Note: the PDK is modified. The flow below ran on ASAP7 with modified .lib files, in which the cells' delays, pin capacitances and power were randomly rescaled. The results are therefore not those of the original ASAP7. The other PDK files (.lef, .gds, wire RC) are unchanged.

### src/rtl/hazard_ctrl_if.sv
// Bundle of pipeline-side signals between the hazard controller and the datapath.
// The datapath (master) drives operand/control observations; the controller (slave) drives enables.
interface hazard_ctrl_if;
  logic [4:0]  IFID_RS1;
  logic [4:0]  IFID_RS2;
  logic        IFID_UsesRs2;
  logic        ID_Branch;
  logic [4:0]  IDEX_RD;
  logic        IDEX_RegWrite;
  logic        IDEX_MemRead;
  logic [4:0]  EXMEM_RD;
  logic        EXMEM_MemRead;
  logic        BR_Taken;
  logic        ICACHE_stall;
  logic        DCACHE_stall;
  logic        CNT_clr;

  logic        PC_write;
  logic        IFID_write;
  logic        IDEX_write;
  logic        EXMEM_write;
  logic        MEMWB_write;
  logic        IFID_flush;
  logic        IDEX_bubble;
  logic [15:0] STALL_CNT;
  logic [15:0] FREEZE_CNT;
  logic [15:0] FLUSH_CNT;

  modport master (
    output IFID_RS1, IFID_RS2, IFID_UsesRs2, ID_Branch,
           IDEX_RD, IDEX_RegWrite, IDEX_MemRead,
           EXMEM_RD, EXMEM_MemRead, BR_Taken,
           ICACHE_stall, DCACHE_stall, CNT_clr,
    input  PC_write, IFID_write, IDEX_write, EXMEM_write, MEMWB_write,
           IFID_flush, IDEX_bubble, STALL_CNT, FREEZE_CNT, FLUSH_CNT
  );

  modport slave (
    input  IFID_RS1, IFID_RS2, IFID_UsesRs2, ID_Branch,
           IDEX_RD, IDEX_RegWrite, IDEX_MemRead,
           EXMEM_RD, EXMEM_MemRead, BR_Taken,
           ICACHE_stall, DCACHE_stall, CNT_clr,
    output PC_write, IFID_write, IDEX_write, EXMEM_write, MEMWB_write,
           IFID_flush, IDEX_bubble, STALL_CNT, FREEZE_CNT, FLUSH_CNT
  );
endinterface

### src/rtl/hazard_ctrl.sv
// Pipeline hazard controller: load-use/branch-operand stalls, cache freezes,
// branch redirect flushes (remembered across freezes) and saturating event counters.
module hazard_ctrl (
  input  logic         clk,
  input  logic         rst_n,
  hazard_ctrl_if.slave hz
);

  typedef enum logic {RUN, FREEZE} state_e;

  state_e      state_q, state_d;
  logic        flush_pend_q, flush_pend_d;
  logic [15:0] stall_cnt_q, stall_cnt_d;
  logic [15:0] freeze_cnt_q, freeze_cnt_d;
  logic [15:0] flush_cnt_q, flush_cnt_d;

  logic mem_stall;
  logic idex_match, exmem_match;
  logic haz_a, haz_b, haz_c, haz;
  logic flush_eff;
  logic pc_write, ifid_write, idex_write, exmem_write, memwb_write;
  logic ifid_flush, idex_bubble;
  logic stall_cycle;

  function automatic logic [15:0] satInc(input logic [15:0] cnt, input logic en);
    return (en && (cnt != 16'hFFFF)) ? cnt + 16'd1 : cnt;
  endfunction

  // x0 is excluded by requiring a nonzero destination before any source compare.
  assign idex_match  = (hz.IDEX_RD != 5'd0) &&
                       ((hz.IDEX_RD == hz.IFID_RS1) ||
                        (hz.IFID_UsesRs2 && (hz.IDEX_RD == hz.IFID_RS2)));
  assign exmem_match = (hz.EXMEM_RD != 5'd0) &&
                       ((hz.EXMEM_RD == hz.IFID_RS1) ||
                        (hz.IFID_UsesRs2 && (hz.EXMEM_RD == hz.IFID_RS2)));

  assign mem_stall = hz.ICACHE_stall | hz.DCACHE_stall;
  assign haz_a     = hz.IDEX_MemRead & idex_match;
  assign haz_b     = hz.ID_Branch & hz.IDEX_RegWrite & idex_match;
  assign haz_c     = hz.ID_Branch & hz.EXMEM_MemRead & exmem_match;
  assign haz       = haz_a | haz_b | haz_c;
  assign flush_eff = hz.BR_Taken | flush_pend_q;

  always_comb begin
    state_d      = state_q;
    flush_pend_d = flush_pend_q;
    pc_write     = 1'b1;
    ifid_write   = 1'b1;
    idex_write   = 1'b1;
    exmem_write  = 1'b1;
    memwb_write  = 1'b1;
    ifid_flush   = 1'b0;
    idex_bubble  = 1'b0;
    stall_cycle  = 1'b0;

    case (state_q)
      RUN:     if (mem_stall)  state_d = FREEZE;
      FREEZE:  if (!mem_stall) state_d = RUN;
      default: state_d = RUN;
    endcase

    // Freeze beats hazards and redirects; a redirect seen mid-freeze is parked in flush_pend.
    if (mem_stall) begin
      pc_write    = 1'b0;
      ifid_write  = 1'b0;
      idex_write  = 1'b0;
      exmem_write = 1'b0;
      memwb_write = 1'b0;
      if (hz.BR_Taken) flush_pend_d = 1'b1;
    end else if (haz) begin
      pc_write    = 1'b0;
      ifid_write  = 1'b0;
      idex_bubble = 1'b1;
      stall_cycle = 1'b1;
    end else begin
      flush_pend_d = 1'b0;
      ifid_flush   = flush_eff;
    end

    if (hz.CNT_clr) begin
      stall_cnt_d  = 16'd0;
      freeze_cnt_d = 16'd0;
      flush_cnt_d  = 16'd0;
    end else begin
      stall_cnt_d  = satInc(stall_cnt_q, stall_cycle);
      freeze_cnt_d = satInc(freeze_cnt_q, mem_stall);
      flush_cnt_d  = satInc(flush_cnt_q, ifid_flush);
    end
  end

  always_ff @(posedge clk or negedge rst_n) begin
    if (!rst_n) begin
      state_q      <= RUN;
      flush_pend_q <= 1'b0;
      stall_cnt_q  <= 16'd0;
      freeze_cnt_q <= 16'd0;
      flush_cnt_q  <= 16'd0;
    end else begin
      state_q      <= state_d;
      flush_pend_q <= flush_pend_d;
      stall_cnt_q  <= stall_cnt_d;
      freeze_cnt_q <= freeze_cnt_d;
      flush_cnt_q  <= flush_cnt_d;
    end
  end

  // While in reset the pipeline is left free-running with no flush or bubble.
  assign hz.PC_write    = pc_write    | ~rst_n;
  assign hz.IFID_write  = ifid_write  | ~rst_n;
  assign hz.IDEX_write  = idex_write  | ~rst_n;
  assign hz.EXMEM_write = exmem_write | ~rst_n;
  assign hz.MEMWB_write = memwb_write | ~rst_n;
  assign hz.IFID_flush  = ifid_flush  & rst_n;
  assign hz.IDEX_bubble = idex_bubble & rst_n;
  assign hz.STALL_CNT   = stall_cnt_q;
  assign hz.FREEZE_CNT  = freeze_cnt_q;
  assign hz.FLUSH_CNT   = flush_cnt_q;

endmodule

### src/flat_wrapper.sv
// flat-port wrapper written by rule: the top's interface ports become plain ports
module hazard_ctrl_flat 
  (clk, rst_n, hz_IFID_RS1, hz_IFID_RS2, hz_IFID_UsesRs2, hz_ID_Branch, hz_IDEX_RD, hz_IDEX_RegWrite, hz_IDEX_MemRead, hz_EXMEM_RD, hz_EXMEM_MemRead, hz_BR_Taken, hz_ICACHE_stall, hz_DCACHE_stall, hz_CNT_clr, hz_PC_write, hz_IFID_write, hz_IDEX_write, hz_EXMEM_write, hz_MEMWB_write, hz_IFID_flush, hz_IDEX_bubble, hz_STALL_CNT, hz_FREEZE_CNT, hz_FLUSH_CNT);
  hazard_ctrl_if hz_i ();
  input  logic clk;
  input  logic rst_n;
  input wire logic [$bits(hz_i.IFID_RS1)-1:0] hz_IFID_RS1;
  input wire logic [$bits(hz_i.IFID_RS2)-1:0] hz_IFID_RS2;
  input wire logic [$bits(hz_i.IFID_UsesRs2)-1:0] hz_IFID_UsesRs2;
  input wire logic [$bits(hz_i.ID_Branch)-1:0] hz_ID_Branch;
  input wire logic [$bits(hz_i.IDEX_RD)-1:0] hz_IDEX_RD;
  input wire logic [$bits(hz_i.IDEX_RegWrite)-1:0] hz_IDEX_RegWrite;
  input wire logic [$bits(hz_i.IDEX_MemRead)-1:0] hz_IDEX_MemRead;
  input wire logic [$bits(hz_i.EXMEM_RD)-1:0] hz_EXMEM_RD;
  input wire logic [$bits(hz_i.EXMEM_MemRead)-1:0] hz_EXMEM_MemRead;
  input wire logic [$bits(hz_i.BR_Taken)-1:0] hz_BR_Taken;
  input wire logic [$bits(hz_i.ICACHE_stall)-1:0] hz_ICACHE_stall;
  input wire logic [$bits(hz_i.DCACHE_stall)-1:0] hz_DCACHE_stall;
  input wire logic [$bits(hz_i.CNT_clr)-1:0] hz_CNT_clr;
  output wire logic [$bits(hz_i.PC_write)-1:0] hz_PC_write;
  output wire logic [$bits(hz_i.IFID_write)-1:0] hz_IFID_write;
  output wire logic [$bits(hz_i.IDEX_write)-1:0] hz_IDEX_write;
  output wire logic [$bits(hz_i.EXMEM_write)-1:0] hz_EXMEM_write;
  output wire logic [$bits(hz_i.MEMWB_write)-1:0] hz_MEMWB_write;
  output wire logic [$bits(hz_i.IFID_flush)-1:0] hz_IFID_flush;
  output wire logic [$bits(hz_i.IDEX_bubble)-1:0] hz_IDEX_bubble;
  output wire logic [$bits(hz_i.STALL_CNT)-1:0] hz_STALL_CNT;
  output wire logic [$bits(hz_i.FREEZE_CNT)-1:0] hz_FREEZE_CNT;
  output wire logic [$bits(hz_i.FLUSH_CNT)-1:0] hz_FLUSH_CNT;
  assign hz_i.IFID_RS1 = hz_IFID_RS1;
  assign hz_i.IFID_RS2 = hz_IFID_RS2;
  assign hz_i.IFID_UsesRs2 = hz_IFID_UsesRs2;
  assign hz_i.ID_Branch = hz_ID_Branch;
  assign hz_i.IDEX_RD = hz_IDEX_RD;
  assign hz_i.IDEX_RegWrite = hz_IDEX_RegWrite;
  assign hz_i.IDEX_MemRead = hz_IDEX_MemRead;
  assign hz_i.EXMEM_RD = hz_EXMEM_RD;
  assign hz_i.EXMEM_MemRead = hz_EXMEM_MemRead;
  assign hz_i.BR_Taken = hz_BR_Taken;
  assign hz_i.ICACHE_stall = hz_ICACHE_stall;
  assign hz_i.DCACHE_stall = hz_DCACHE_stall;
  assign hz_i.CNT_clr = hz_CNT_clr;
  assign hz_PC_write = hz_i.PC_write;
  assign hz_IFID_write = hz_i.IFID_write;
  assign hz_IDEX_write = hz_i.IDEX_write;
  assign hz_EXMEM_write = hz_i.EXMEM_write;
  assign hz_MEMWB_write = hz_i.MEMWB_write;
  assign hz_IFID_flush = hz_i.IFID_flush;
  assign hz_IDEX_bubble = hz_i.IDEX_bubble;
  assign hz_STALL_CNT = hz_i.STALL_CNT;
  assign hz_FREEZE_CNT = hz_i.FREEZE_CNT;
  assign hz_FLUSH_CNT = hz_i.FLUSH_CNT;
  hazard_ctrl u_core (.clk(clk), .rst_n(rst_n), .hz(hz_i));
endmodule
### config.mk
export PLATFORM = asap7
export DESIGN_NAME = hazard_ctrl_flat
export DESIGN_NICKNAME = d
export VERILOG_FILES = /design/src/rtl/hazard_ctrl_if.sv /design/src/rtl/hazard_ctrl.sv /design/src/flat_wrapper.sv
export SDC_FILE = /design/constraint.sdc
export NUM_CORES = 1
export LEC_CHECK = 0
export ABC_AREA = 1
export BC_NLDM_LIB_FILES = /design/modified/asap7sc7p5t_AO_RVT_FF_nldm_211120.lib /design/modified/asap7sc7p5t_INVBUF_RVT_FF_nldm_220122.lib /design/modified/asap7sc7p5t_OA_RVT_FF_nldm_211120.lib /design/modified/asap7sc7p5t_SIMPLE_RVT_FF_nldm_211120.lib /design/modified/asap7sc7p5t_SEQ_RVT_FF_nldm_220123.lib
export BUFFER_PORTS_ARGS = -buffer_cell BUFx2_ASAP7_75t_R
export CORE_MARGIN = 3
export CORE_UTILIZATION = 45
export CORNER = BC
export CTS_BUF_LIST = BUFx4_ASAP7_75t_R
export DETAILED_ROUTE_END_ITERATION = 7
export PLACE_DENSITY = 0.71
export SETUP_SLACK_MARGIN = 40.0
export SYNTH_ARGS = -nofsm -noshare
export SYNTH_HDL_FRONTEND = slang
export SYNTH_SLANG_ARGS = --single-unit
### constraint.sdc
# times in ps, capacitances in fF
create_clock -name clk -period 200 [get_ports clk]
set_input_delay 30 -clock clk [delete_from_list [all_inputs] [get_ports clk]]
set_output_delay 30 -clock clk [all_outputs]
set_load 3 [all_outputs]
### asap7_excerpts/config.mk
# From asap7/config.mk (excerpt)
# A value set with ?= is a default, which the design's own settings replace.
export DONT_USE_CELLS          = *x1p*_ASAP7* *xp*_ASAP7*
export DONT_USE_CELLS          += SDF* ICG*
export MIN_ROUTING_LAYER       ?= M2
export MIN_CLK_ROUTING_LAYER   ?= M4
export MAX_ROUTING_LAYER       ?= M7
### asap7_excerpts/tech.lef
# From asap7/lef/asap7_tech_1x_201209.lef (excerpt)
LAYER M2
  TYPE ROUTING ;
  DIRECTION HORIZONTAL ;
  WIDTH 0.018 ;
  PITCH 0.045 0.036 ;
END M2
LAYER M3
  TYPE ROUTING ;
  DIRECTION VERTICAL ;
  PITCH 0.036 ;
  WIDTH 0.018 ;
END M3
LAYER M4
  TYPE ROUTING ;
  DIRECTION HORIZONTAL ;
  PITCH 0.048 ;
  WIDTH 0.024 ;
END M4
LAYER M5
  TYPE ROUTING ;
  DIRECTION VERTICAL ;
  PITCH 0.048 ;
  WIDTH 0.024 ;
END M5
LAYER M6
  TYPE ROUTING ;
  DIRECTION HORIZONTAL ;
  PITCH 0.064 ;
  WIDTH 0.032 ;
END M6
LAYER M7
  TYPE ROUTING ;
  DIRECTION VERTICAL ;
  PITCH 0.064 ;
  WIDTH 0.032 ;
  TYPE ROUTING ;
  DIRECTION VERTICAL ;
END M7
# From asap7/lef/asap7sc7p5t_28_R_1x_220121a.lef (excerpt)
SITE asap7sc7p5t
  CLASS CORE ;
  SIZE 0.054 BY 0.270 ;
END asap7sc7p5t
### asap7_excerpts/setRC.tcl
# From asap7/setRC.tcl (excerpt)
# kohm/um and fF/um, for estimates until the routed wires are extracted.
set_layer_rc -layer M2 -resistance 4.62311E-02 -capacitance 1.84542E-01
set_layer_rc -layer M3 -resistance 3.63251E-02 -capacitance 1.53955E-01
set_layer_rc -layer M4 -resistance 2.03083E-02 -capacitance 1.89434E-01
set_layer_rc -layer M5 -resistance 1.93005E-02 -capacitance 1.71593E-01
set_layer_rc -layer M6 -resistance 1.18619E-02 -capacitance 1.76146E-01
set_layer_rc -layer M7 -resistance 1.25311E-02 -capacitance 1.47030E-01
set_wire_rc -signal -resistance 3.23151E-02 -capacitance 1.73323E-01
set_wire_rc -clock -resistance 5.13971E-02 -capacitance 1.44549E-01
### asap7_excerpts/modified/cells.lib
/* modified .lib: these are not the original PDK's values */
/* Excerpt of the modified library that the flow read. It holds, for a selection of cell families,
   the type with the most instances after synthesis of run 1. It also covers part of the worst setup
   path after layout of run 1. Delay tables are given for some arcs of that path, cut to the rows
   and columns near its slews and loads. The other tables are samples, cut to their first index
   points. Units and nominal conditions, the same in each file, are given once. Other cells,
   attributes and tables are omitted. */
/* /design/modified/asap7sc7p5t_AO_RVT_FF_nldm_211120.lib (modified) */
library (asap7sc7p5t_AO_RVT_FF_nldm_211120) {
  delay_model : table_lookup;
  capacitive_load_unit (1,ff);
  leakage_power_unit : "1pW";
  time_unit : "1ps";
  voltage_unit : "1V";
  nom_voltage : 0.77;
  lu_table_template (delay_template_7x7_x1) {
    variable_1 : input_net_transition;
    variable_2 : total_output_net_capacitance;
  }
  power_lut_template (power_template_7x7_x1) {
    variable_1 : input_transition_time;
    variable_2 : total_output_net_capacitance;
  }
  cell (AOI21x1_ASAP7_75t_R) {
    area : 0.11664;
    leakage_power () {
      value : 44.4359;
    }
    pin (Y) {
      direction : output;
      function : "(!A1 * !B) + (!A2 * !B)";
      max_capacitance : 23.04;
      timing () {
        related_pin : "A2";
        timing_sense : negative_unate;
        timing_type : combinational;
        cell_fall (delay_template_7x7_x1) {
          index_1 ("5, 10, 20");
          index_2 ("1.44, 2.88, 5.76");
          values ( \
            "6.33177, 8.78069, 13.6325", \
            "7.15054, 9.62035, 14.4719", \
            "8.4394, 11.1786, 16.1844" \
          );
        }
      }
      internal_power () {
        related_pin : "B";
        when : "(!A1 * !A2)";
        rise_power (power_template_7x7_x1) {
          index_1 ("5, 10, 20");
          index_2 ("0.36, 0.72, 1.44");
          values ( \
            "0.318304, 0.32299, 0.327861", \
            "0.312947, 0.315547, 0.320134", \
            "0.317107, 0.318037, 0.319706" \
          );
        }
      }
    }
    pin (A1) {
      direction : input;
      capacitance : 0.967036;
    }
    pin (A2) {
      direction : input;
      capacitance : 0.850021;
    }
    pin (B) {
      direction : input;
      capacitance : 0.968464;
    }
  }
}
/* /design/modified/asap7sc7p5t_INVBUF_RVT_FF_nldm_220122.lib (modified) */
library (asap7sc7p5t_INVBUF_RVT_FF_nldm_211120) {
  lu_table_template (delay_template_7x7_x1) {
    variable_1 : input_net_transition;
    variable_2 : total_output_net_capacitance;
  }
  cell (BUFx2_ASAP7_75t_R) {
    area : 0.0729;
    leakage_power () {
      value : 66.9735;
    }
    pin (Y) {
      direction : output;
      function : "A";
      max_capacitance : 92.16;
    }
    pin (A) {
      direction : input;
      capacitance : 0.421241;
    }
  }
  cell (BUFx6f_ASAP7_75t_R) {
    area : 0.1458;
    pin (Y) {
      direction : output;
      function : "A";
      max_capacitance : 184.32;
      timing () {
        related_pin : "A";
        timing_sense : positive_unate;
        timing_type : combinational;
        cell_rise (delay_template_7x7_x1) {
          index_1 ("20, 40");
          index_2 ("5.76, 11.52, 23.04");
          values ( \
            "18.7001, 21.9172, 27.8854", \
            "22.5733, 25.871, 31.8372" \
          );
        }
      }
    }
    pin (A) {
      direction : input;
      capacitance : 0.973207;
    }
  }
  cell (INVx1_ASAP7_75t_R) {
    area : 0.04374;
    leakage_power () {
      value : 16.6343;
    }
    pin (Y) {
      direction : output;
      function : "!A";
      max_capacitance : 46.08;
      timing () {
        related_pin : "A";
        timing_sense : negative_unate;
        timing_type : combinational;
        cell_rise (delay_template_7x7_x1) {
          index_1 ("5, 10, 20");
          index_2 ("0.72, 1.44");
          values ( \
            "5.50842, 7.60293", \
            "7.07598, 9.38648", \
            "9.29438, 12.3634" \
          );
        }
      }
    }
    pin (A) {
      direction : input;
      capacitance : 0.64953;
    }
  }
}
/* /design/modified/asap7sc7p5t_OA_RVT_FF_nldm_211120.lib (modified) */
library (asap7sc7p5t_OA_RVT_FF_nldm_211120) {
  lu_table_template (delay_template_7x7_x1) {
    variable_1 : input_net_transition;
    variable_2 : total_output_net_capacitance;
  }
  cell (OAI21x1_ASAP7_75t_R) {
    area : 0.11664;
    leakage_power () {
      value : 42.1243;
    }
    pin (Y) {
      direction : output;
      function : "(!A1 * !A2) + (!B)";
      max_capacitance : 46.08;
      timing () {
        related_pin : "A1";
        timing_sense : negative_unate;
        timing_type : combinational;
        cell_rise (delay_template_7x7_x1) {
          index_1 ("5, 10");
          index_2 ("0.72, 1.44");
          values ( \
            "7.24289, 9.06304", \
            "8.67304, 10.4646" \
          );
        }
      }
    }
    pin (A1) {
      direction : input;
      capacitance : 1.28878;
    }
    pin (A2) {
      direction : input;
      capacitance : 1.12208;
    }
    pin (B) {
      direction : input;
      capacitance : 1.43405;
    }
  }
}
/* /design/modified/asap7sc7p5t_SIMPLE_RVT_FF_nldm_211120.lib (modified) */
library (asap7sc7p5t_SIMPLE_RVT_FF_nldm_250407) {
  lu_table_template (delay_template_7x7) {
    variable_1 : input_net_transition;
    variable_2 : total_output_net_capacitance;
  }
  power_lut_template (power_template_7x7) {
    variable_1 : input_transition_time;
    variable_2 : total_output_net_capacitance;
  }
  cell (AND2x2_ASAP7_75t_R) {
    area : 0.08748;
    cell_leakage_power : 73.1116;
    leakage_power () {
      value : 73.1116;
    }
    pin (Y) {
      direction : output;
      function : "(A * B)";
      max_capacitance : 92.16;
      timing () {
        related_pin : "A";
        timing_sense : positive_unate;
        timing_type : combinational;
        cell_rise (delay_template_7x7) {
          index_1 ("5, 10");
          index_2 ("1.44, 2.88, 5.76");
          values ( \
            "15.5394, 18.2002, 22.7901", \
            "16.5766, 19.2349, 23.8187" \
          );
        }
      }
    }
    pin (A) {
      direction : input;
      capacitance : 0.441111;
    }
    pin (B) {
      direction : input;
      capacitance : 0.450069;
    }
  }
  cell (NAND2x1_ASAP7_75t_R) {
    area : 0.08748;
    cell_leakage_power : 30.6696;
    leakage_power () {
      value : 30.6696;
    }
    pin (Y) {
      direction : output;
      function : "(!A) + (!B)";
      max_capacitance : 46.08;
      internal_power () {
        related_pin : "B";
        rise_power (power_template_7x7) {
          index_1 ("5, 10");
          index_2 ("0.72, 1.44");
          values ( \
            "0.152805, 0.167066", \
            "0.139367, 0.15174" \
          );
        }
      }
    }
    pin (A) {
      direction : input;
      capacitance : 1.02503;
    }
    pin (B) {
      direction : input;
      capacitance : 1.02652;
    }
  }
  cell (NAND3x2_ASAP7_75t_R) {
    area : 0.2916;
    pin (Y) {
      direction : output;
      function : "(!A) + (!B) + (!C)";
      max_capacitance : 92.16;
      timing () {
        related_pin : "A";
        timing_sense : negative_unate;
        timing_type : combinational;
        cell_rise (delay_template_7x7) {
          index_1 ("10, 20");
          index_2 ("2.88, 5.76");
          values ( \
            "10.686, 14.6535", \
            "13.62, 17.8185" \
          );
        }
      }
    }
    pin (A) {
      direction : input;
      capacitance : 2.74654;
    }
    pin (B) {
      direction : input;
      capacitance : 2.67989;
    }
    pin (C) {
      direction : input;
      capacitance : 2.48644;
    }
  }
  cell (NOR2x1_ASAP7_75t_R) {
    area : 0.08748;
    cell_leakage_power : 34.4047;
    leakage_power () {
      value : 34.4047;
    }
    pin (Y) {
      direction : output;
      function : "(!A * !B)";
      max_capacitance : 46.08;
    }
    pin (A) {
      direction : input;
      capacitance : 1.08944;
    }
    pin (B) {
      direction : input;
      capacitance : 1.10419;
    }
  }
  cell (NOR2x2_ASAP7_75t_R) {
    area : 0.1458;
    pin (Y) {
      direction : output;
      function : "(!A * !B)";
      max_capacitance : 92.16;
      timing () {
        related_pin : "A";
        timing_sense : negative_unate;
        timing_type : combinational;
        cell_fall (delay_template_7x7) {
          index_1 ("10, 20, 40, 80");
          index_2 ("1.44, 2.88");
          values ( \
            "8.10879, 9.85392", \
            "10.287, 12.4992", \
            "13.2264, 16.1362", \
            "17.2191, 20.9776" \
          );
        }
      }
      timing () {
        related_pin : "B";
        timing_sense : negative_unate;
        timing_type : combinational;
        cell_fall (delay_template_7x7) {
          index_1 ("5, 10, 20, 40, 80");
          index_2 ("1.44, 2.88, 5.76, 11.52");
          values ( \
            "5.6334, 7.39969, 10.7449, 17.2591", \
            "6.91878, 8.81926, 12.2033, 18.7632", \
            "8.57759, 11.0909, 15.1169, 21.7718", \
            "10.797, 14.0641, 19.3276, 27.5747", \
            "13.7495, 18.0413, 24.9821, 35.8637" \
          );
        }
      }
    }
    pin (A) {
      direction : input;
      capacitance : 2.10831;
    }
    pin (B) {
      direction : input;
      capacitance : 2.22658;
    }
  }
  cell (OR2x2_ASAP7_75t_R) {
    area : 0.08748;
    cell_leakage_power : 49.1275;
    leakage_power () {
      value : 49.1275;
    }
    pin (Y) {
      direction : output;
      function : "(A) + (B)";
      max_capacitance : 92.16;
      timing () {
        related_pin : "A";
        timing_sense : positive_unate;
        timing_type : combinational;
        cell_rise (delay_template_7x7) {
          index_1 ("5, 10, 20");
          index_2 ("1.44, 2.88, 5.76");
          values ( \
            "14.9979, 17.4709, 21.8307", \
            "16.6366, 19.1033, 23.4711", \
            "19.7252, 22.1918, 26.548" \
          );
        }
      }
    }
    pin (A) {
      direction : input;
      capacitance : 0.505225;
    }
    pin (B) {
      direction : input;
      capacitance : 0.503397;
    }
  }
  cell (TIEHIx1_ASAP7_75t_R) {
    area : 0.04374;
    cell_leakage_power : 0.363235;
    leakage_power () {
      value : 0.363235;
    }
    pin (H) {
      direction : output;
      function : "1";
    }
  }
  cell (XOR2x2_ASAP7_75t_R) {
    area : 0.16038;
    cell_leakage_power : 132.485;
    leakage_power () {
      value : 132.485;
    }
    pin (Y) {
      direction : output;
      function : "(A * !B) + (!A * B)";
      max_capacitance : 92.16;
      timing () {
        related_pin : "A";
        timing_sense : non_unate;
        timing_type : combinational;
        cell_rise (delay_template_7x7) {
          index_1 ("5, 10");
          index_2 ("1.44, 2.88, 5.76");
          values ( \
            "26.7568, 29.7514, 34.849", \
            "28.4565, 31.4558, 36.5524" \
          );
        }
      }
    }
    pin (A) {
      direction : input;
      capacitance : 1.0257;
    }
    pin (B) {
      direction : input;
      capacitance : 1.11419;
    }
  }
}
/* /design/modified/asap7sc7p5t_SEQ_RVT_FF_nldm_220123.lib (modified) */
library (asap7sc7p5t_SEQ_RVT_FF_nldm_220123) {
  lu_table_template (delay_template_7x7) {
    variable_1 : input_net_transition;
    variable_2 : total_output_net_capacitance;
  }
  power_lut_template (passive_power_template_7x1) {
    variable_1 : input_transition_time;
  }
  cell (DFFASRHQNx1_ASAP7_75t_R) {
    area : 0.37908;
    leakage_power () {
      value : 91.5221;
    }
    pin (QN) {
      direction : output;
      function : "IQN";
      max_capacitance : 46.08;
      timing () {
        related_pin : "CLK";
        timing_sense : non_unate;
        timing_type : rising_edge;
        cell_rise (delay_template_7x7) {
          index_1 ("10, 20");
          index_2 ("0.72, 1.44, 2.88");
          values ( \
            "42.6895, 46.6211, 53.0951", \
            "45.6951, 49.6272, 56.1006" \
          );
        }
      }
    }
    pin (CLK) {
      direction : input;
      capacitance : 0.387427;
      internal_power () {
        when : "(!D * !RESETN * !SETN * !QN)";
        rise_power (passive_power_template_7x1) {
          index_1 ("5, 10");
          values ( \
            "0.36795, 0.362626" \
          );
        }
      }
    }
    pin (D) {
      direction : input;
      capacitance : 0.48004;
    }
    pin (RESETN) {
      direction : input;
      capacitance : 0.61824;
    }
    pin (SETN) {
      direction : input;
      capacitance : 0.896634;
    }
    ff (IQN,IQNN) {
      clear : "!SETN";
      clocked_on : "CLK";
      next_state : "!D";
      preset : "!RESETN";
    }
  }
}
(results with the modified .lib)
**The excerpt's cells in the synthesized netlist of run 1**

Instances and area:

| library cell | count | total area (um^2) |
|---|---|---|
| INVx1 | 75 | 3.280 |
| NAND2x1 | 51 | 4.461 |
| NOR2x1 | 50 | 4.374 |
| DFFASRHQNx1 | 49 | 18.575 |
| AOI21x1 | 42 | 4.899 |
| XOR2x2 | 25 | 4.010 |
| NOR2x2 | 12 | 1.750 |
| OAI21x1 | 11 | 1.283 |
| AND2x2 | 8 | 0.700 |
| BUFx2 | 8 | 0.583 |
| BUFx6f | 7 | 1.021 |
| NAND3x2 | 5 | 1.458 |
| OR2x2 | 2 | 0.175 |
| TIEHIx1 | 1 | 0.044 |
| types not in the excerpt (22) | 101 | 13.486 |
| total | 447 | 60.099 |

**Worst setup path after layout of run 1, arc by arc**

Extracted parasitics: loads include the wires, and delays are computed at the effective capacitance, not at the whole load.

- Kind: reg-to-reg
- Launch clock arrival: 46.3 ps

Arc by arc:

| library cell | timing arc | transitions | wire delay to the input (ps) | input transition (ps) | output load (fF) | arc delay (ps) |
|---|---|---|---|---|---|---|
| DFFASRHQNx1 | CLK -> QN | rise -> rise | 0.0 | 19.0 | 2.84 | 55.5 |
| NOR2x2 | A -> Y | rise -> fall | 0.4 | 30.4 | 2.80 | 14.2 |
| NAND2x2 | B -> Y | fall -> rise | 0.2 | 15.5 | 3.83 | 12.3 |
| NOR3x2 | A -> Y | rise -> fall | 0.5 | 17.8 | 2.79 | 11.5 |
| NAND2x2 | B -> Y | fall -> rise | 0.3 | 20.0 | 3.56 | 13.3 |
| NOR2x2 | B -> Y | rise -> fall | 0.4 | 16.1 | 4.26 | 11.7 |
| NAND3x2 | A -> Y | fall -> rise | 0.6 | 15.2 | 3.07 | 12.4 |
| NOR2x2 | B -> Y | rise -> fall | 0.3 | 21.2 | 2.33 | 10.2 |
| AOI21x1 | A1 -> Y | fall -> rise | 0.2 | 12.1 | 3.62 | 13.6 |
| BUFx6f | A -> Y | rise -> rise | 0.2 | 25.5 | 6.16 | 19.8 |
| AOI21x1 | A2 -> Y | rise -> fall | 0.6 | 11.3 | 2.29 | 8.7 |
| NOR2x2 | B -> Y | fall -> rise | 0.2 | 14.9 | 0.68 | 6.8 |

- Arrival time: 240.2 ps
- Data required time: 233.5 ps
- Path slack: -6.7 ps

(results with the modified .lib)
==> results by group, run 1 <==
GRT
  – First-pass GRT wire length: 2430 µm
  – Largest net degree at the start of global routing: 33
  – GRT Total Usage: 6.18%
  – Grt total ovfl: 0
  – Vias in the first global route: 4838

STA
  – Min Tclk post-route: 207 ps
  – Relative slew margins: 76.3%
  – Max-slew violations: 0
  – Setup violators final: 35
  – Worst Tran Pin Value: 75.7 ps
  – Max Clk Rate: 4840 MHz
  – Sum Neg Setup Slack: -138 ps
  – WHS: 7.10 ps
  – Final setup margin: -6.65 ps
  – Final period util: 103%
  – Final Skew: 3.00 ps
  – Final hold violation count: 0
  – Unrepaired setup endpoints after global routing: true

Yosys
  – Ys flop type: DFFASRHQNx1
  – Post-synth top area share: 30.9%
  – Flops & latches, synth: 49
  – Mapped Cells: 447
  – Most numerous cell in the Yosys netlist: INVx1
  – Area contributors post-synth: DFFASRHQNx1, AOI21x1, NAND2x1
  – Post-synth top cells: INVx1, NAND2x1, NOR2x1
  – Asr flop ratio synth: 100%
  – Post-synthesis sequential area ratio: 30.9%
  – Mapped Avg Cell Area: 0.134 µm²
  – Yosys Warn Count: 1
  – Area leader, netlist: DFFASRHQNx1
  – Netlist cell types: 36
  – Mapped Area: 60.1 µm²

Floorplanning
  – Die width: 17.6 µm
  – Row count: 41
  – Die area: 308 µm²
  – Die Y: 17.6 µm
  – I/O Pins: 86
  – Initial Util: 47.2%
  – Core area: 127 µm²

Clocking
  – Clk Latency, worst-skew pair: 47 ps
  – Clock tree buffer depth: 2
  – CTS Buf Count: 5
  – Htree depth: 2
  – Clk slew on worst S/H paths: 20 ps
  – CTS tree: built
  – CTS root buf: BUFx4
  – Clk sinks: 49

Worst setup path
  – WP data arrival: 240 ps
  – Crit. Startpoint: u_core.hz.FREEZE_CNT[1]
  – Crit path launch type: register
  – R2R Path End: u_core.hz.FREEZE_CNT[13]
  – CP endpoint kind: register
  – Critical Path Sink: u_core.hz.FREEZE_CNT[13]
  – FF-to-FF setup slack: -7 ps
  – Worst Path Required: 234 ps
  – Reg2reg start: u_core.hz.FREEZE_CNT[1]
  – WS Path Type: register to register
  – Crit path max fanout: 6
  – R2R depth: 11

Final layout
  – Non-filler instance count after layout: 831
  – Synth-to-layout area growth: 55.8%
  – Fin area: 93.6 µm²
  – # fillers: 604
  – Fraction of layout cells with a size suffix above 1: 56.9%
  – Net count reported at finish: 781
  – N_diodes: 0
  – Util after Layout: 73.5%

Detailed routing
  – Via count: 4949
  – Drt first pass iters: 4
  – DRT iter0 DRCs: 76
  – Avg WL per Cell: 1.92 µm
  – DR DRC count: 0
  – Via/cell ratio: 5.96
  – M3 wire len: 849 µm
  – DR top layer: M5
  – Routed WL: 1600 µm
  – M4 wire length: 146 µm
  – DRT antenna net count: 0
  – Wl on M2: 480 µm

Placed design
  – Number of port buffers: 85
  – Pre-CTS setup slack: -10.8 ps
  – Dpl cell area: 76.7 µm²
  – RePlAce Congestion: 0.581
  – HPWL Detailed: 1160 µm
  – # placed instances: 712

Power
  – PwrDens: 6510 nW/µm²
  – Power Total: 0.609 mW
  – LEAKAGE: 45.2 nW
  – Worst vdd ir: 2.68 mV

Outcome
  – Status: finished, violations left
  – Failing checks: setup timing

Flow run
  – MaxCap Viol Count: 0

Worst hold path
  – Worst Hold Class: primary input to register
worst max-delay path, stage by stage, from the launching register on:
cell	delay, ps
DFFASRHQNx1	55
NOR2x2	14
NAND2x2	12
NOR3x2	11
NAND2x2	13
NOR2x2	12
NAND3x2	12
NOR2x2	10
AOI21x1	14
BUFx6f	20
AOI21x1	9
NOR2x2	7
state kept, by name, summed over array words and instances (netlist names):
name and count:
u_core.hz.FLUSH_CNT 16, u_core.hz.FREEZE_CNT 16, u_core.hz.STALL_CNT 16, u_core.flush_pend_q 1
cells in the final DEF (no fill, tap or decap), types with 18 or more instances in the layout:
master and count:
NOR2x1 44, DFFASRHQNx1 49, BUFx6f 69, INVx2 36, NOR2x2 18, AOI21x1 42
XOR2x2 25, AOI211x1 18, NAND2x1 36, BUFx3 178, NAND2x2 20, INVx1 37
AO21x1 22, TIEHIx1 49
final cells by class:
| type | count | area, µm² | area share (%) |
|---|---|---|---|
| Clock inverter | 1 | 0.0583 | 0.0623 |
| Sequential cell | 49 | 18.6 | 19.8 |
| Tap cell | 82 | 2.39 | 2.55 |
| Timing Repair Buffer | 273 | 28.1 | 30.0 |
| Inverter | 82 | 4.40 | 4.70 |
| Tie cell | 49 | 2.14 | 2.29 |
| Multi-Input combinational cell | 290 | 37.5 | 40.0 |
| Clock buffer | 5 | 0.510 | 0.545 |
kinds of logic (layout without fill, tap and decap cells):
logic type	count (synthesis)	after routing	synth area share (%)
simple gates	154	154	28.8
compound gates	109	109	22.3
buf+inv	107	361	10.6
flops	49	49	30.9
xor+xnor	27	27	7.23
other cells	1	49	0.0728
repair_timing:
| item | CTS | global route |
|---|---|---|
| endpoints found under the hold margin | 7 | 0 |
| setup endpoints to repair | 103 | 99 |
| gates cloned | 2 | 0 |
| pin swaps | 39 | 25 |
| setup buffers | 75 | 34 |
| hold buffers | 2 | 0 |
| gates resized for setup | 199 | 56 |
power breakdown:
| part | total (mW) | switching [mW] | internal [mW] | leakage [nW] |
|---|---|---|---|---|
| combinational | 0.222 | 0.127 | 0.0943 | 42.5 |
| clock | 0.138 | 0.0978 | 0.0403 | 0.310 |
| sequential | 0.250 | 0.00744 | 0.242 | 2.38 |
worst min-delay path by stage:
stage / startpoint / end / slack [ps] / cells after the start
3_5_place_dp: rst_n / u_core.hz.FLUSH_CNT[12] / 34 / 1
6_report: hz_BR_Taken / u_core.flush_pend_q / 7 / 3
4_1_cts: hz_BR_Taken / u_core.flush_pend_q / 5 / 3
5_1_grt: hz_BR_Taken / u_core.flush_pend_q / 4 / 3
2_1_floorplan: rst_n / u_core.flush_pend_q / 11 / 0
3_3_place_gp: rst_n / u_core.hz.FLUSH_CNT[10] / 34 / 1
routing by layer:
| metal | vias up | global-route usage [%] |
|---|---|---|
| M2 | 2703 | 10.9 |
| M3 | 216 | 13.4 |
| M7 | - | 0 |
| M6 | 0 | 0 |
| M5 | 0 | 2.85 |
| M4 | 94 | 2.84 |
| M1 | 1936 | - |
Note: power is estimated with default switching activity, not from simulation.
==> run 2, diff against run 1 <==
Settings changed: ABC_AREA 1 to not set, PLACE_DENSITY 0.71 to 0.72.
(results with the modified .lib)
==> results by group, run 2 <==
Outcome
  – Status: finished, violations left
  – Failing checks: setup timing

Power
  – Power Total: 0.529 mW
  – PwrDens: 6510 nW/µm²
  – Sw frac: 33.6%
  – LEAKAGE: 46.3 nW
  – Seq pwr share: 43.6%
  – Worst vdd ir: 4.16 mV
  – Clock Power Share: 28.6%
  – Internal: 0.351 mW
  – Switching power total: 0.178 mW
  – Gate power share: 27.8%

STA
  – Relative slew margins: 77.0%
  – Final hold violation count: 0
  – Final period util: 113%
  – Final setup margin: -25.2 ps
  – Unrepaired setup endpoints after global routing: true
  – Setup violators final: 39
  – Min Tclk post-route: 225 ps
  – Final Skew: 3.31 ps
  – Max Clk Rate: 4440 MHz
  – Worst Tran Pin Value: 73.5 ps
  – Max-slew violations: 0

Floorplanning
  – Core area: 104 µm²
  – Die Y: 16.4 µm
  – I/O Pins: 86
  – Die width: 16.4 µm
  – Row count: 37
  – Die area: 269 µm²
  – Initial Util: 47.0%

Detailed routing
  – Wl on M2: 485 µm
  – DRT iter0 DRCs: 77
  – DR DRC count: 0
  – M4 wire length: 235 µm
  – DRT antenna net count: 0
  – Routed WL: 1560 µm
  – M3 wire len: 803 µm
  – Via/cell ratio: 6.53
  – Drt first pass iters: 4
  – Via count: 4809
  – Avg WL per Cell: 2.11 µm

Yosys
  – Flops & latches, synth: 49
  – Post-synth top cells: INVx1, DFFASRHQNx1, OR3x1
  – Most numerous cell in the Yosys netlist: INVx1
  – Netlist cell types: 36
  – Post-synth top area share: 38.2%
  – Mapped Avg Cell Area: 0.132 µm²
  – Mapped Area: 48.7 µm²
  – Post-synthesis sequential area ratio: 38.2%
  – Asr flop ratio synth: 100%
  – Area leader, netlist: DFFASRHQNx1
  – Area contributors post-synth: DFFASRHQNx1, XNOR2x2, INVx1
  – Yosys Warn Count: 1
  – Mapped Cells: 368
  – Ys flop type: DFFASRHQNx1

Worst hold path
  – Worst Hold Class: primary input to register

Clocking
  – Htree depth: 2
  – Clk slew on worst S/H paths: 20 ps
  – CTS root buf: BUFx4
  – Clock tree buffer depth: 2
  – CTS Buf Count: 5
  – Clk sinks: 49
  – Clk Latency, worst-skew pair: 48 ps
  – CTS tree: built

Placed design
  – HPWL Detailed: 1040 µm
  – Dpl cell area: 65.3 µm²
  – Number of port buffers: 85
  – RePlAce Congestion: 0.565

Final layout
  – Most common cell after layout, fill and taps aside: BUFx3
  – # fillers: 433
  – Fraction of layout cells with a size suffix above 1: 60.1%
  – Net count reported at finish: 692
  – N_diodes: 0
  – Util after Layout: 78.4%
  – Fin area: 81.3 µm²
  – Most frequent cells in the layout: BUFx3, BUFx6f, DFFASRHQNx1, TIEHIx1, INVx2
  – Synth-to-layout area growth: 66.9%

Worst setup path
  – FF-to-FF setup slack: -25 ps
  – Crit path max fanout: 7
  – Crit path launch type: register
  – Worst Path Required: 235 ps
  – CP endpoint kind: register
  – WP buf/inv: 2
  – Family with the most delay on the worst path: simple AND/OR/NAND/NOR gates
  – Slowest stage delay, CP: 52 ps
  – Cell mode on critical path: OR4x1
  – Crit-path cells: OR4x1 -> OR4x1 -> INVx1 -> AND4x1 -> BUFx6f -> OR3x1 -> AND3x1
  – Slowest-stage cell, CP: DFFASRHQNx1
  – WP data arrival: 260 ps
  – WS Path Type: register to register

Flow run
  – MaxCap Viol Count: 0

GRT
  – GRT Total Usage: 6.55%
  – Largest net degree at the start of global routing: 22
  – First-pass GRT wire length: 2280 µm
  – Grt total ovfl: 0
  – Vias in the first global route: 4335
run 2: changes by cell type after synthesis, sizes merged, moves of 15 or more:
cell,before,now
NAND2,56,17
AND3,3,20
AOI211,18,3
OR3,0,29
XNOR2,1,21
NOR2,62,15
XOR2,26,0
INV,82,57
AOI21,42,6
run 2: area by class of cell:
| class | instances | area, µm² | area share, % |
|---|---|---|---|
| repair buffers | 261 | 28.1 | 34.6 |
| multi-input cells | 238 | 26.3 | 32.3 |
| flip-flops and latches | 49 | 18.6 | 22.9 |
| inverters | 57 | 3.30 | 4.06 |
| well taps | 74 | 2.16 | 2.66 |
| tie cells | 49 | 2.14 | 2.64 |
| clock buffers | 6 | 0.612 | 0.754 |
| clock inverters | 2 | 0.102 | 0.126 |
run 2: kinds of logic after synthesis:
group,after synthesis,share of synthesized area (%)
AO/OA/AOI/OAI,68,16.1
XOR/XNOR,21,6.92
buffers and inverters,81,9.25
flip-flops,49,38.2
other,1,0.0898
AND/OR/NAND/NOR,148,29.4
run 2: tightest hold or removal path: stages:
cell,delay (ps)
BUFx2,15
AO21x1,14
OA21x2,10
run 2: final timing paths:
check | from | to | depth (start not counted)
setup reg to reg | u_core.hz.STALL_CNT[3] | u_core.hz.STALL_CNT[0] | 7
hold / removal | hz_BR_Taken | u_core.flush_pend_q | 3
max in group asynchronous | rst_n | u_core.hz.STALL_CNT[5] | 3
hold reg to reg | u_core.hz.FREEZE_CNT[15] | u_core.hz.FREEZE_CNT[15] | 2
min in group asynchronous | rst_n | u_core.hz.FLUSH_CNT[0] | 3
setup / recovery | u_core.hz.STALL_CNT[3] | u_core.hz.STALL_CNT[0] | 7
run 2: metrics by stage:
stage	setup slack (ps)	hold slack (ps)	instances	setup TNS [ps]
floorplan	-38.1	11.2	416	-787
global placement	-21.1	33.2	635	-373
detailed placement	-22.7	33.0	635	-433
CTS	-18.0	5.85	709	-266
global route	-28.2	6.21	736	-574
finish	-25.2	7.89	736	-411
run 2: timing repair:
item,4_1_cts,5_1_grt
endpoints found under the hold margin,7,0
setup buffers,62,27
hold buffers,2,0
cloned,2,0
pin swaps,58,32
setup endpoints to repair,100,100
resized for setup,242,38
run 2: layer usage:
metal	global-route usage [%]	part of all wire [%]
M2	12.6	31
M3	13.7	52
M4	4.10	15
M5	1.46	2.1
M6	0	0
M7	0	0
run 2: power by group through the flow:
stage          Combinational [mW]  Clock (mW)  Sequential [mW]
6_report                    0.147       0.152            0.230
5_1_grt                     0.154       0.160            0.231
4_1_cts                     0.136       0.151            0.230
3_5_place_dp                0.118           0            0.238
3_3_place_gp                0.116           0            0.238
2_1_floorplan              0.0768           0            0.239
==> run 3, diff against run 2 <==
==> constraint.sdc (replaced) <==
# times in ps, capacitances in fF
create_clock -name clk -period 200 [get_ports clk]
set_input_delay 10 -clock clk [delete_from_list [all_inputs] [get_ports clk]]
set_output_delay 10 -clock clk [all_outputs]
set_load 3 [all_outputs]
(results with the modified .lib)
==> results by group, run 3 (synthesized netlist as in run 2, its figures left out) <==
Power
  – Internal: 0.335 mW
  – Sw frac: 33.5%
  – Worst vdd ir: 3.74 mV
  – Gate power share: 26.3%
  – Clock Power Share: 27.9%
  – Seq pwr share: 45.8%
  – PwrDens: 7040 nW/µm²
  – Power Total: 0.503 mW
  – LEAKAGE: 34.2 nW
  – Switching power total: 0.168 mW

Worst setup path
  – R2R Path End: u_core.hz.STALL_CNT[0]
  – WP data arrival: 255 ps
  – Reg2reg start: u_core.hz.STALL_CNT[6]
  – Worst Path Required: 234 ps
  – Crit path launch type: register
  – R2R depth: 7
  – FF-to-FF setup slack: -21 ps
  – Crit path max fanout: 7
  – WS Path Type: register to register
  – CP endpoint kind: register

Clocking
  – Clk Latency, worst-skew pair: 46 ps
  – Clock tree buffer depth: 2
  – Clk slew on worst S/H paths: 19 ps
  – CTS root buf: BUFx4
  – Clk sinks: 49
  – CTS tree: built
  – CTS Buf Count: 5
  – Htree depth: 2

Final layout
  – Net count reported at finish: 628
  – Fraction of layout cells with a size suffix above 1: 50.1%
  – Fin area: 71.5 µm²
  – Synth-to-layout area growth: 46.8%
  – Most frequent cells in the layout: BUFx3, BUFx2, DFFASRHQNx1, TIEHIx1, INVx1
  – N_diodes: 0
  – Most common cell after layout, fill and taps aside: BUFx3

GRT
  – GRT Total Usage: 5.95%
  – Vias in the first global route: 4021
  – Grt total ovfl: 0
  – First-pass GRT wire length: 2060 µm
  – Largest net degree at the start of global routing: 26

Outcome
  – Failing checks: setup timing
  – Status: finished, violations left

STA
  – Final hold violation count: 0
  – Max Clk Rate: 4520 MHz
  – Final Skew: 2.99 ps
  – Worst Tran Pin Value: 73.3 ps
  – Sum Neg Setup Slack: -293 ps
  – Relative slew margins: 77.1%
  – Max-slew violations: 0
  – Setup violators final: 30
  – Final period util: 111%
  – WHS: 7.53 ps
  – Min Tclk post-route: 221 ps
  – Unrepaired setup endpoints after global routing: true
  – Final setup margin: -21.2 ps

Floorplanning
  – Initial Util: 47.0%
  – Row count: 37
  – Die Y: 16.4 µm
  – Die width: 16.4 µm
  – Die area: 269 µm²
  – Core area: 104 µm²
  – I/O Pins: 86

Detailed routing
  – DRT iter0 DRCs: 94
  – DR DRC count: 0
  – DRT antenna net count: 0
  – Drt first pass iters: 4
  – Via count: 4315
  – Via/cell ratio: 6.43
  – Routed WL: 1350 µm
  – Avg WL per Cell: 2.01 µm

Flow run
  – MaxCap Viol Count: 0

Placed design
  – Number of port buffers: 85
  – HPWL Detailed: 1040 µm
  – RePlAce Congestion: 0.549
  – Dpl cell area: 64.0 µm²
  – Pre-CTS setup slack: -20.6 ps

Worst hold path
  – WHS Path Cells: 4
  – Worst Hold Class: primary input to register
  – Hold path start: hz_CNT_clr
  – Min-Delay Endpoint: u_core.hz.STALL_CNT[15]
run 3: worst max path at each step:
stage	to	cells past startpoint	startpoint
after floorplan	u_core.hz.STALL_CNT[2]	8	u_core.hz.STALL_CNT[1]
after global placement	u_core.hz.FREEZE_CNT[13]	6	u_core.hz.FREEZE_CNT[3]
after detailed placement	u_core.hz.FREEZE_CNT[13]	6	u_core.hz.FREEZE_CNT[3]
after CTS	u_core.hz.STALL_CNT[0]	7	u_core.hz.STALL_CNT[7]
after global routing	u_core.hz.STALL_CNT[0]	7	u_core.hz.STALL_CNT[7]
final	u_core.hz.STALL_CNT[0]	7	u_core.hz.STALL_CNT[6]
run 3: critical path, stage by stage, from the launching register on:
cell	delay (ps)
DFFASRHQNx1	49
OR4x2	36
OR4x1	33
INVx1	11
AND4x1	28
BUFx6f	18
OR3x1	14
AND3x1	18
run 3: cell type report:
| type | instances | area [µm²] |
|---|---|---|
| Clock buffer | 5 | 0.510 |
| Clock inverter | 2 | 0.117 |
| Fill cell | 552 | 32.1 |
| Inverter | 57 | 2.73 |
| Multi-Input combinational cell | 238 | 26.2 |
| Sequential cell | 49 | 18.6 |
| Tap cell | 74 | 2.16 |
| Tie cell | 49 | 2.14 |
| Timing Repair Buffer | 197 | 19.0 |
run 3: layer usage:
layer / vias to the layer above / share of wire [%] / wire [µm] / track usage [%]
M7: - / 0 / 0 / 0
M6: 2 / 0.074 / 1 / 0
M5: 4 / 3.1 / 42 / 1.40
M4: 57 / 17 / 230 / 3.94
M3: 299 / 49 / 657 / 12.2
M2: 2271 / 31 / 419 / 11.4
M1: 1682 / - / - / -
run 3: repair_timing:
| action | 4_1_cts | 5_1_grt |
|---|---|---|
| hold buffers | 7 | 0 |
| pin swaps | 51 | 20 |
| setup buffers | 19 | 13 |
| setup endpoints to repair | 52 | 62 |
| gates cloned | 2 | 0 |
| hold endpoints to repair | 22 | 0 |
| resized for setup | 65 | 52 |
run 3: power groups by stage:
stage | registers, mW | logic, mW | clock network, mW
3_5_place_dp | 0.238 | 0.113 | 0
6_report | 0.231 | 0.132 | 0.140
2_1_floorplan | 0.239 | 0.0756 | 0
4_1_cts | 0.231 | 0.127 | 0.141
3_3_place_gp | 0.238 | 0.112 | 0
5_1_grt | 0.230 | 0.140 | 0.152
run 3: stage by stage:
step | std cells | utilization [%]
final | 671 | 69.0
after global routing | 671 | 69.0
after detailed placement | 623 | 61.8
after CTS | 658 | 66.4
after floorplan | 416 | -
after global placement | 623 | 61.8
